$ cat src/rtl/mips_pipe_pkg.sv
// ============================================================================
// Module  : mips_pipe_pkg
// Brief   : Shared types and widths for the MIPS EX/MEM pipeline boundary.
// Revision: 1.0  initial release
// ============================================================================
`default_nettype none

package mips_pipe_pkg;

    localparam int DATA_W = 32;
    localparam int REG_W  = 5;

    typedef struct packed {
        logic reg_write;
        logic mem_read;
        logic mem_write;
        logic mem_to_reg;
    } ex_mem_ctrl_t;

    typedef struct packed {
        logic [DATA_W-1:0] alu_result;
        logic [DATA_W-1:0] store_data;
        logic [REG_W-1:0]  dest_reg;
        ex_mem_ctrl_t      ctrl;
    } ex_mem_payload_t;

    typedef enum logic [1:0] {
        EMPTY = 2'd0,
        ONE   = 2'd1,
        FULL  = 2'd2
    } skid_state_t;

endpackage

`default_nettype wire

$ cat src/rtl/ex_mem_entry_reg.sv
// ============================================================================
// Module  : ex_mem_entry_reg
// Brief   : One EX/MEM payload slot with load enable and async reset.
// Revision: 1.0  initial release
// ============================================================================
`default_nettype none

module ex_mem_entry_reg
    import mips_pipe_pkg::*;
(
    input  logic            clk,
    input  logic            rst,
    input  logic            i_load,
    input  ex_mem_payload_t i_d,
    output ex_mem_payload_t o_q
);

    ex_mem_payload_t r_q;

    always_ff @(posedge clk or posedge rst) begin
        if (rst) begin
            r_q <= '0;
        end else if (i_load) begin
            r_q <= i_d;
        end
    end

    assign o_q = r_q;

endmodule

`default_nettype wire

$ cat src/rtl/ex_mem_skid_reg.sv
// ============================================================================
// Module  : ex_mem_skid_reg
// Brief   : EX/MEM pipeline register built as a two-entry skid buffer with a
//           registered in_ready and synchronous flush. Optional stall counter
//           enabled by defining EX_MEM_PERF_CNT_EN.
// Revision: 1.0  initial release
// ============================================================================
`default_nettype none

module ex_mem_skid_reg #(
    parameter int DATA_W = 32,
    parameter int REG_W  = 5
) (
    input  logic              clk,
    input  logic              rst,
    input  logic              flush,
    input  logic              in_valid,
    output logic              in_ready,
    input  logic [DATA_W-1:0] in_alu_result,
    input  logic [DATA_W-1:0] in_store_data,
    input  logic [REG_W-1:0]  in_dest_reg,
    input  logic              in_reg_write,
    input  logic              in_mem_read,
    input  logic              in_mem_write,
    input  logic              in_mem_to_reg,
    output logic              out_valid,
    input  logic              out_ready,
    output logic [DATA_W-1:0] out_alu_result,
    output logic [DATA_W-1:0] out_store_data,
    output logic [REG_W-1:0]  out_dest_reg,
    output logic              out_reg_write,
    output logic              out_mem_read,
    output logic              out_mem_write,
    output logic              out_mem_to_reg
`ifdef EX_MEM_PERF_CNT_EN
    ,
    output logic [31:0]       stall_cycles
`endif
);

    import mips_pipe_pkg::*;

    skid_state_t     r_state;
    skid_state_t     w_state_nxt;
    logic            r_in_ready;
    logic            w_accept;
    logic            w_drain;
    logic            w_out_valid;
    logic            w_load_main;
    logic            w_load_skid;
    ex_mem_payload_t w_in_payload;
    ex_mem_payload_t w_main_d;
    ex_mem_payload_t r_main;
    ex_mem_payload_t r_skid;

    assign w_out_valid = (r_state != EMPTY);
    assign w_accept    = in_valid & r_in_ready;
    assign w_drain     = w_out_valid & out_ready;

    // Writes to $zero are architecturally dead, so drop RegWrite at capture.
    always_comb begin
        w_in_payload.alu_result      = in_alu_result;
        w_in_payload.store_data      = in_store_data;
        w_in_payload.dest_reg        = in_dest_reg;
        w_in_payload.ctrl.reg_write  = in_reg_write & (in_dest_reg != '0);
        w_in_payload.ctrl.mem_read   = in_mem_read;
        w_in_payload.ctrl.mem_write  = in_mem_write;
        w_in_payload.ctrl.mem_to_reg = in_mem_to_reg;
    end

    always_comb begin
        w_state_nxt = r_state;
        w_load_main = 1'b0;
        w_load_skid = 1'b0;
        case (r_state)
            EMPTY: begin
                if (w_accept) begin
                    w_state_nxt = ONE;
                    w_load_main = 1'b1;
                end
            end
            ONE: begin
                if (w_accept && w_drain) begin
                    w_load_main = 1'b1;
                end else if (w_accept) begin
                    w_state_nxt = FULL;
                    w_load_skid = 1'b1;
                end else if (w_drain) begin
                    w_state_nxt = EMPTY;
                end
            end
            FULL: begin
                if (w_drain) begin
                    w_state_nxt = ONE;
                    w_load_main = 1'b1;
                end
            end
            default: w_state_nxt = EMPTY;
        endcase
        // Squash wins over everything; anything arriving this cycle is lost.
        if (flush) begin
            w_state_nxt = EMPTY;
            w_load_main = 1'b0;
            w_load_skid = 1'b0;
        end
    end

    assign w_main_d = (r_state == FULL) ? r_skid : w_in_payload;

    always_ff @(posedge clk or posedge rst) begin
        if (rst) begin
            r_state    <= EMPTY;
            r_in_ready <= 1'b1;
        end else begin
            r_state    <= w_state_nxt;
            r_in_ready <= (w_state_nxt != FULL);
        end
    end

    ex_mem_entry_reg u_main (
        .clk    (clk),
        .rst    (rst),
        .i_load (w_load_main),
        .i_d    (w_main_d),
        .o_q    (r_main)
    );

    ex_mem_entry_reg u_skid (
        .clk    (clk),
        .rst    (rst),
        .i_load (w_load_skid),
        .i_d    (w_in_payload),
        .o_q    (r_skid)
    );

    assign in_ready       = r_in_ready;
    assign out_valid      = w_out_valid;
    assign out_alu_result = r_main.alu_result;
    assign out_store_data = r_main.store_data;
    assign out_dest_reg   = r_main.dest_reg;
    assign out_reg_write  = r_main.ctrl.reg_write & w_out_valid;
    assign out_mem_read   = r_main.ctrl.mem_read  & w_out_valid;
    assign out_mem_write  = r_main.ctrl.mem_write & w_out_valid;
    assign out_mem_to_reg = r_main.ctrl.mem_to_reg;

`ifdef EX_MEM_PERF_CNT_EN
    logic [31:0] r_stall_cycles;

    always_ff @(posedge clk or posedge rst) begin
        if (rst) begin
            r_stall_cycles <= '0;
        end else if (w_out_valid && !out_ready && (r_stall_cycles != 32'hFFFF_FFFF)) begin
            r_stall_cycles <= r_stall_cycles + 32'd1;
        end
    end

    assign stall_cycles = r_stall_cycles;
`endif

endmodule

`default_nettype wire

$ cat config.mk
export PLATFORM = asap7
export DESIGN_NAME = ex_mem_skid_reg
export DESIGN_NICKNAME = d
export VERILOG_FILES = /design/src/rtl/mips_pipe_pkg.sv /design/src/rtl/ex_mem_entry_reg.sv /design/src/rtl/ex_mem_skid_reg.sv
export SDC_FILE = /design/constraint.sdc
export NUM_CORES = 1
export LEC_CHECK = 0
export BUFFER_PORTS_ARGS = -buffer_cell BUFx2_ASAP7_75t_R
export CAP_MARGIN = 20
export CORE_MARGIN = 3
export CORE_UTILIZATION = 30
export CORNER = BC
export DETAILED_ROUTE_END_ITERATION = 16
export PLACE_DENSITY = 0.56
export REMOVE_ABC_BUFFERS = 1
export SETUP_SLACK_MARGIN = 5.0
export SLEW_MARGIN = 20
export SYNTH_ARGS = -nofsm -noshare
export SYNTH_HDL_FRONTEND = slang
export SYNTH_SLANG_ARGS = --single-unit
$ cat constraint.sdc
# times in ps, capacitances in fF
create_clock -name clk -period 460 [get_ports clk]
set_clock_uncertainty 15 [all_clocks]
set_input_delay 69 -clock clk [delete_from_list [all_inputs] [get_ports clk]]
set_output_delay 69 -clock clk [all_outputs]
set_load 3 [all_outputs]
==> After elaboration in Yosys (flattened, before gate mapping) <==
Cells that the tools add are included.
{ "word_totals": {"regBits": 149, "input_bits": 78, "out_inout_bits": 75, "elab_cells": 45} }
{ "op_classes": {"eq_ne": 3, "n_mux": 16, "bitwise": 6, "reduce_logical": 4} }
{ "op_table": {"columns": ["op", "n"], "rows": [
  ["2-to-1 mux 73 bit", 1],
  ["2-to-1 mux 2 bit", 6],
  ["2-to-1 mux 1 bit", 7],
  ["AND 1 bit", 6],
  ["case mux 2 bit (3 select lines)", 1],
  ["nonzero test 5 bit", 1],
  ["case mux 1 bit (3 select lines)", 1],
  ["== test 2 x 1 -> 1 bit (second input constant)", 1],
  ["== test 2 bit (second input constant)", 1],
  ["zero test 2 bit", 1],
  ["inequality test 2 bit (second input constant)", 1],
  ["nonzero test 2 bit", 1],
  ["logical AND 1 bit", 1]
]} }

==> Logic depth before layout (Yosys ltp) <==
{ "logic_depth": {"word_depth": 8, "mapped_depth": 7, "depth_no_buf": 4} }

==> By module <==
Synthesis repeated with hierarchy kept, for this count alone.
{ "unflattened": {"cells_unflattened": 967, "hier_area_um2": 119.731} }
{ "by_module_without_submodules": {"columns": ["module", "n_inst", "cells_each", "area_each_um2", "seq_area_each_um2"], "rows": [
  ["ex_mem_entry_reg", 2, 383, 49.820, 27.673],
  ["ex_mem_skid_reg", 1, 201, 20.091, 1.137]
]} }

==> Least setup slack after synthesis <==
OpenSTA, ideal clock, no wires.
{ "synth_path": {"path_type": "reg-to-output", "start": "register r_state[0]", "end": "output port out_mem_read", "arrival_time_ps": 137.1, "t_required_ps": 376.0, "slack_ps": 238.9, "stages_incl_launch_ff": 6, "path_buffers": 3, "cell_sequence": "DFFASRHQNx1 BUFx3 BUFx2 BUFx2 AND2x2 NOR2x1"} }
{ "synth_via": {"elab_chain_len": 2} }
{ "synth_lines": {"columns": ["element", "line", "rtl"], "rows": [
  ["from (decl)", "ex_mem_skid_reg.sv:43", "skid_state_t r_state;"],
  ["from (signal assigned)", "ex_mem_skid_reg.sv:115", "r_state <= w_state_nxt;"],
  ["nonzero test 2 bit", "ex_mem_skid_reg.sv:56", "assign w_out_valid = (r_state != EMPTY);"],
  ["AND 1 bit", "ex_mem_skid_reg.sv:142", "assign out_mem_read = r_main.ctrl.mem_read & w_out_valid;"],
  ["to (decl)", "ex_mem_skid_reg.sv:32", "output logic out_mem_read,"]
]} }
Every way passes these cells.

==> Final worst setup path <==
{ "layout_path": {"start": "register r_state[1]", "end": "register u_skid.r_q, in the netlist u_skid.o_q[33]"} }
{ "layout_via": {"elab_chain_len": 6, "word_cells_on_any_way": 7, "cone_classes": "eq/ne (1); mux (3); bitwise (1); reduce/logical (2)"} }
{ "layout_lines": {"columns": ["element", "line", "rtl"], "rows": [
  ["nonzero test 2 bit", "ex_mem_skid_reg.sv:56", null],
  ["AND 1 bit", "ex_mem_skid_reg.sv:58", "assign w_drain = w_out_valid & out_ready;"],
  ["logical AND 1 bit", "ex_mem_skid_reg.sv:83", "if (w_accept && w_drain) begin"],
  ["2-to-1 mux 1 bit", "ex_mem_skid_reg.sv:83", null],
  ["2-to-1 mux 1 bit *", "ex_mem_skid_reg.sv:75", "case (r_state)"],
  ["2-to-1 mux 1 bit *", "ex_mem_skid_reg.sv:101", "if (flush) begin"],
  ["to (signal assigned)", "ex_mem_entry_reg.sv:24", "r_q <= i_d;"],
  ["to (decl)", "ex_mem_entry_reg.sv:18", "ex_mem_payload_t r_q;"]
]} }
Mark *: on every way between the ends. The rest lies on a longest branch, timed or not.
A chain may end at the register's enable or synchronous reset.

==> results.txt <==
area grow syn2layout - 17.3%
Final setup viols - 0
CORE AREA - 382 um2
Fmax achieved - 3100 MHz
M2 wire length - 1190 um
switching power of the nets - 0.000500 W
count leader, synth - INVx1
hold path depth - 2
hpwl dp - 2080 um
clk slew on worst S/H paths - 13 ps
#FFs+latches synth - 149
XOR/XNOR Fraction of Synth Area - 0
total power draw - 0.00158 W
synth unique cells - 18
Resized cells post-CTS - 0
Post-Syn Instances - 888
R2R Setup Slk - 137 ps
sequential fraction of the synthesis area - 0.485
CTS tree - done
Setup Fix Bufs, Post-CTS - 0
I/O pin cnt - 153
Critical Path AT - 356 ps
All-Layer GR Usage - 0.0535
Clock power frac - 0.288
WL/cell - 2.34 um
clk buf depth - 2
layout cell share with drive strength beyond 1 - 0.275
final worst path period need - 323 ps
max_cap viols - 0
chip height - 25.7 um
worst-path maximum fanout - 36
die width - 25.7 um
Main synth FF type - DFFASRHQNx1
period utilization - 0.702
area post-placement - 131 um2
final worst-path setup slack - 137 ps
Clk Latency, worst-skew pair - 64 ps
Ant. Diodes - 0
switching share of power - 0.317
Post-synth ARST share - 1.00
Syn. warnings - 1
Row Count - 72
Initial Utilization - 0.305
first-pass GRT wire length - 4440 um
Simple-Gate Fraction of Synth Area - 0.175
Worst Hold Class - in -> reg
status - completed
DRT antenna net count - 0
fillcell total - 1945
Design Area, Final - 137 um2
vias after detailed routing - 8150
Fin. Hold Viols - 0
Port Buf Inserts - 152
multi-input logic area - 43.6 um2
Hold Crit Endpoint - u_skid.o_q[54]
Max Slew Vio Count - 0
Worst Setup Path Type - reg -> reg
worst hold start - in_alu_result[13]
DRC - 0
top post-synthesis cells by count - 151 x INVx1, 149 x DFFASRHQNx1, 140 x AND3x1
M3 routed WL - 1250 um
Worst setup EP type - flip-flop
Synth Area per Inst - 0.131 um2
clk sinks - 149
Vias/cell - 6.44
pre-CTS setup slack - 121 ps
Pleak - 67.2 nW
Compound-Gate Fraction of Synth Area - 0.197
RR Endpoint - u_skid.o_q[33]
H-tree levels - 4
Adder-Cell Fraction of Synth Area - 0
logic gate share of total power - 0.274
vias in the first global route - 7388
Worst IR Drop VDD - 0.00334 V
Sequential Area - 56.5 um2
RePlAce Congestion - 0.542
CTS Root Cell - BUFx4
worst path required time - 493 ps
Synth Cell Area - 117 um2
CTS buffer count - 17
DR iter-0 viols - 138
largest net degree at the start of global routing - 43
Power Dens Cells - 11500 nW/um2
RSZ-0062 raised after global routing - false
Detailed Route WL - 2960 um
Synth area leaders - DFFASRHQNx1 48%, AND3x1 11%, OA21x2 7.0%
area leader, netlist - DFFASRHQNx1
Worst R2R Start - r_state[1]
Reg power frac - 0.438
nets - 1187
GR Overflow Total - 0
R2R cell count - 7
Hold-fix buffers, CTS - 2
M4 Wirelength - 325 um
combinational family with the most area after synthesis - compound AO/OA/AOI/OAI gates
Internal - 0.00108 W
Synth top area share - 0.485
pin slew with the least headroom to its limit - 153 ps
crit start category - flip-flop
Worst slew margin - 0.521
DR pass1 iterations - 4
Die ar. - 661 um2
==> routing by layer <==
metal | up-vias | track usage | part of all wire
M6 | 2 | 0 | 0
M1 | 3074 | - | -
M3 | 433 | 0.0899 | 0.42
M4 | 111 | 0.0283 | 0.11
M5 | 8 | 0.0270 | 0.065
M2 | 4522 | 0.120 | 0.40
M7 | - | 0 | 0
==> kinds of logic after synthesis <==
logic type,after synthesis
buffers and inverters,284
AOI/OAI and AO/OA,223
other,1
and+or+nand+nor,231
DFF,149
==> area by class of cell <==
class | instances | share of cell area
tie | 149 | 0.0477
timing repair buffer | 187 | 0.106
sequential | 149 | 0.413
multi-input combinational | 454 | 0.319
tap | 144 | 0.0307
inverter | 151 | 0.0486
clock inverter | 11 | 0.00661
clock buffer | 21 | 0.0287
==> power by group through the flow <==
stage                     registers, W  logic (W)  clock network (W)
after floorplan               0.000700   0.000333                  0
after global placement        0.000700   0.000431                  0
after detailed placement      0.000700   0.000435                  0
after CTS                     0.000690   0.000437           0.000462
after global routing          0.000697   0.000459           0.000477
final                         0.000690   0.000432           0.000453
==> worst max-delay path by stage <==
stage                     cells past startpoint             end  slack, ps       start
after floorplan                               4   u_main.o_q[3]       -297  r_state[0]
after global placement                        6  u_main.o_q[36]        125   out_ready
after detailed placement                      6  u_main.o_q[34]        121   out_ready
after CTS                                     4   out_mem_write        137  r_state[0]
after global routing                          7  u_skid.o_q[44]        127  r_state[1]
final                                         7  u_skid.o_q[33]        137  r_state[1]
==> flip-flops by register name, indices dropped and copies added (netlist names) <==
name and cells:
r_state 2, u_main.o_q 73, u_skid.o_q 73, in_ready 1
==> critical path: stages (launching register included) <==
cell	delay, ps
DFFASRHQNx1	50
INVx2	10
BUFx3	29
OR5x2	80
BUFx6f	38
BUFx3	32
NAND2x1	10
OA21x2	17
==> per-stage QoR <==
step                instances  hold WS (ps)  TNS [ps]   util
finish                   1266          5.42         0  0.358
global route             1266         0.134         0  0.358
CTS                      1255         0.728         0  0.356
detailed placement       1221          32.7         0  0.343
global placement         1220          32.3         0  0.342
floorplan                 903          31.6    -34060      -
==> cell usage in the layout (no fill, tap or decap) <==
| cell type | Yosys | layout |
|---|---|---|
| BUFx2 | 111 | 167 |
| AND3x1 | 140 | 140 |
| OR4x1 | 3 | 2 |
| DFFASRHQNx1 | 149 | 149 |
| OA21x2 | 80 | 80 |
| AO21x1 | 69 | 69 |
| AND2x2 | 2 | 2 |
| BUFx10 | 0 | 16 |
| BUFx8 | 0 | 1 |
| NAND2x1 | 75 | 73 |
| BUFx6f | 0 | 5 |
| NOR3x1 | 1 | 1 |
| BUFx3 | 22 | 16 |
| AOI21x1 | 68 | 68 |
| BUFx12 | 0 | 1 |
| OR5x2 | 0 | 2 |
| INVx1 | 151 | 149 |
| NAND2x2 | 0 | 2 |
| BUFx16f | 0 | 1 |
| INVx3 | 0 | 7 |
| OR2x2 | 1 | 1 |
| OR3x1 | 3 | 3 |
| AO221x1 | 6 | 6 |
| TIEHIx1 | 1 | 149 |
| INVx2 | 0 | 1 |
| OR4x2 | 0 | 1 |
| BUFx4 | 0 | 1 |
| INVx4 | 0 | 3 |
| INVx5 | 0 | 2 |
| NOR2x1 | 4 | 4 |
No activity file was read; power rests on OpenSTA's default activity.
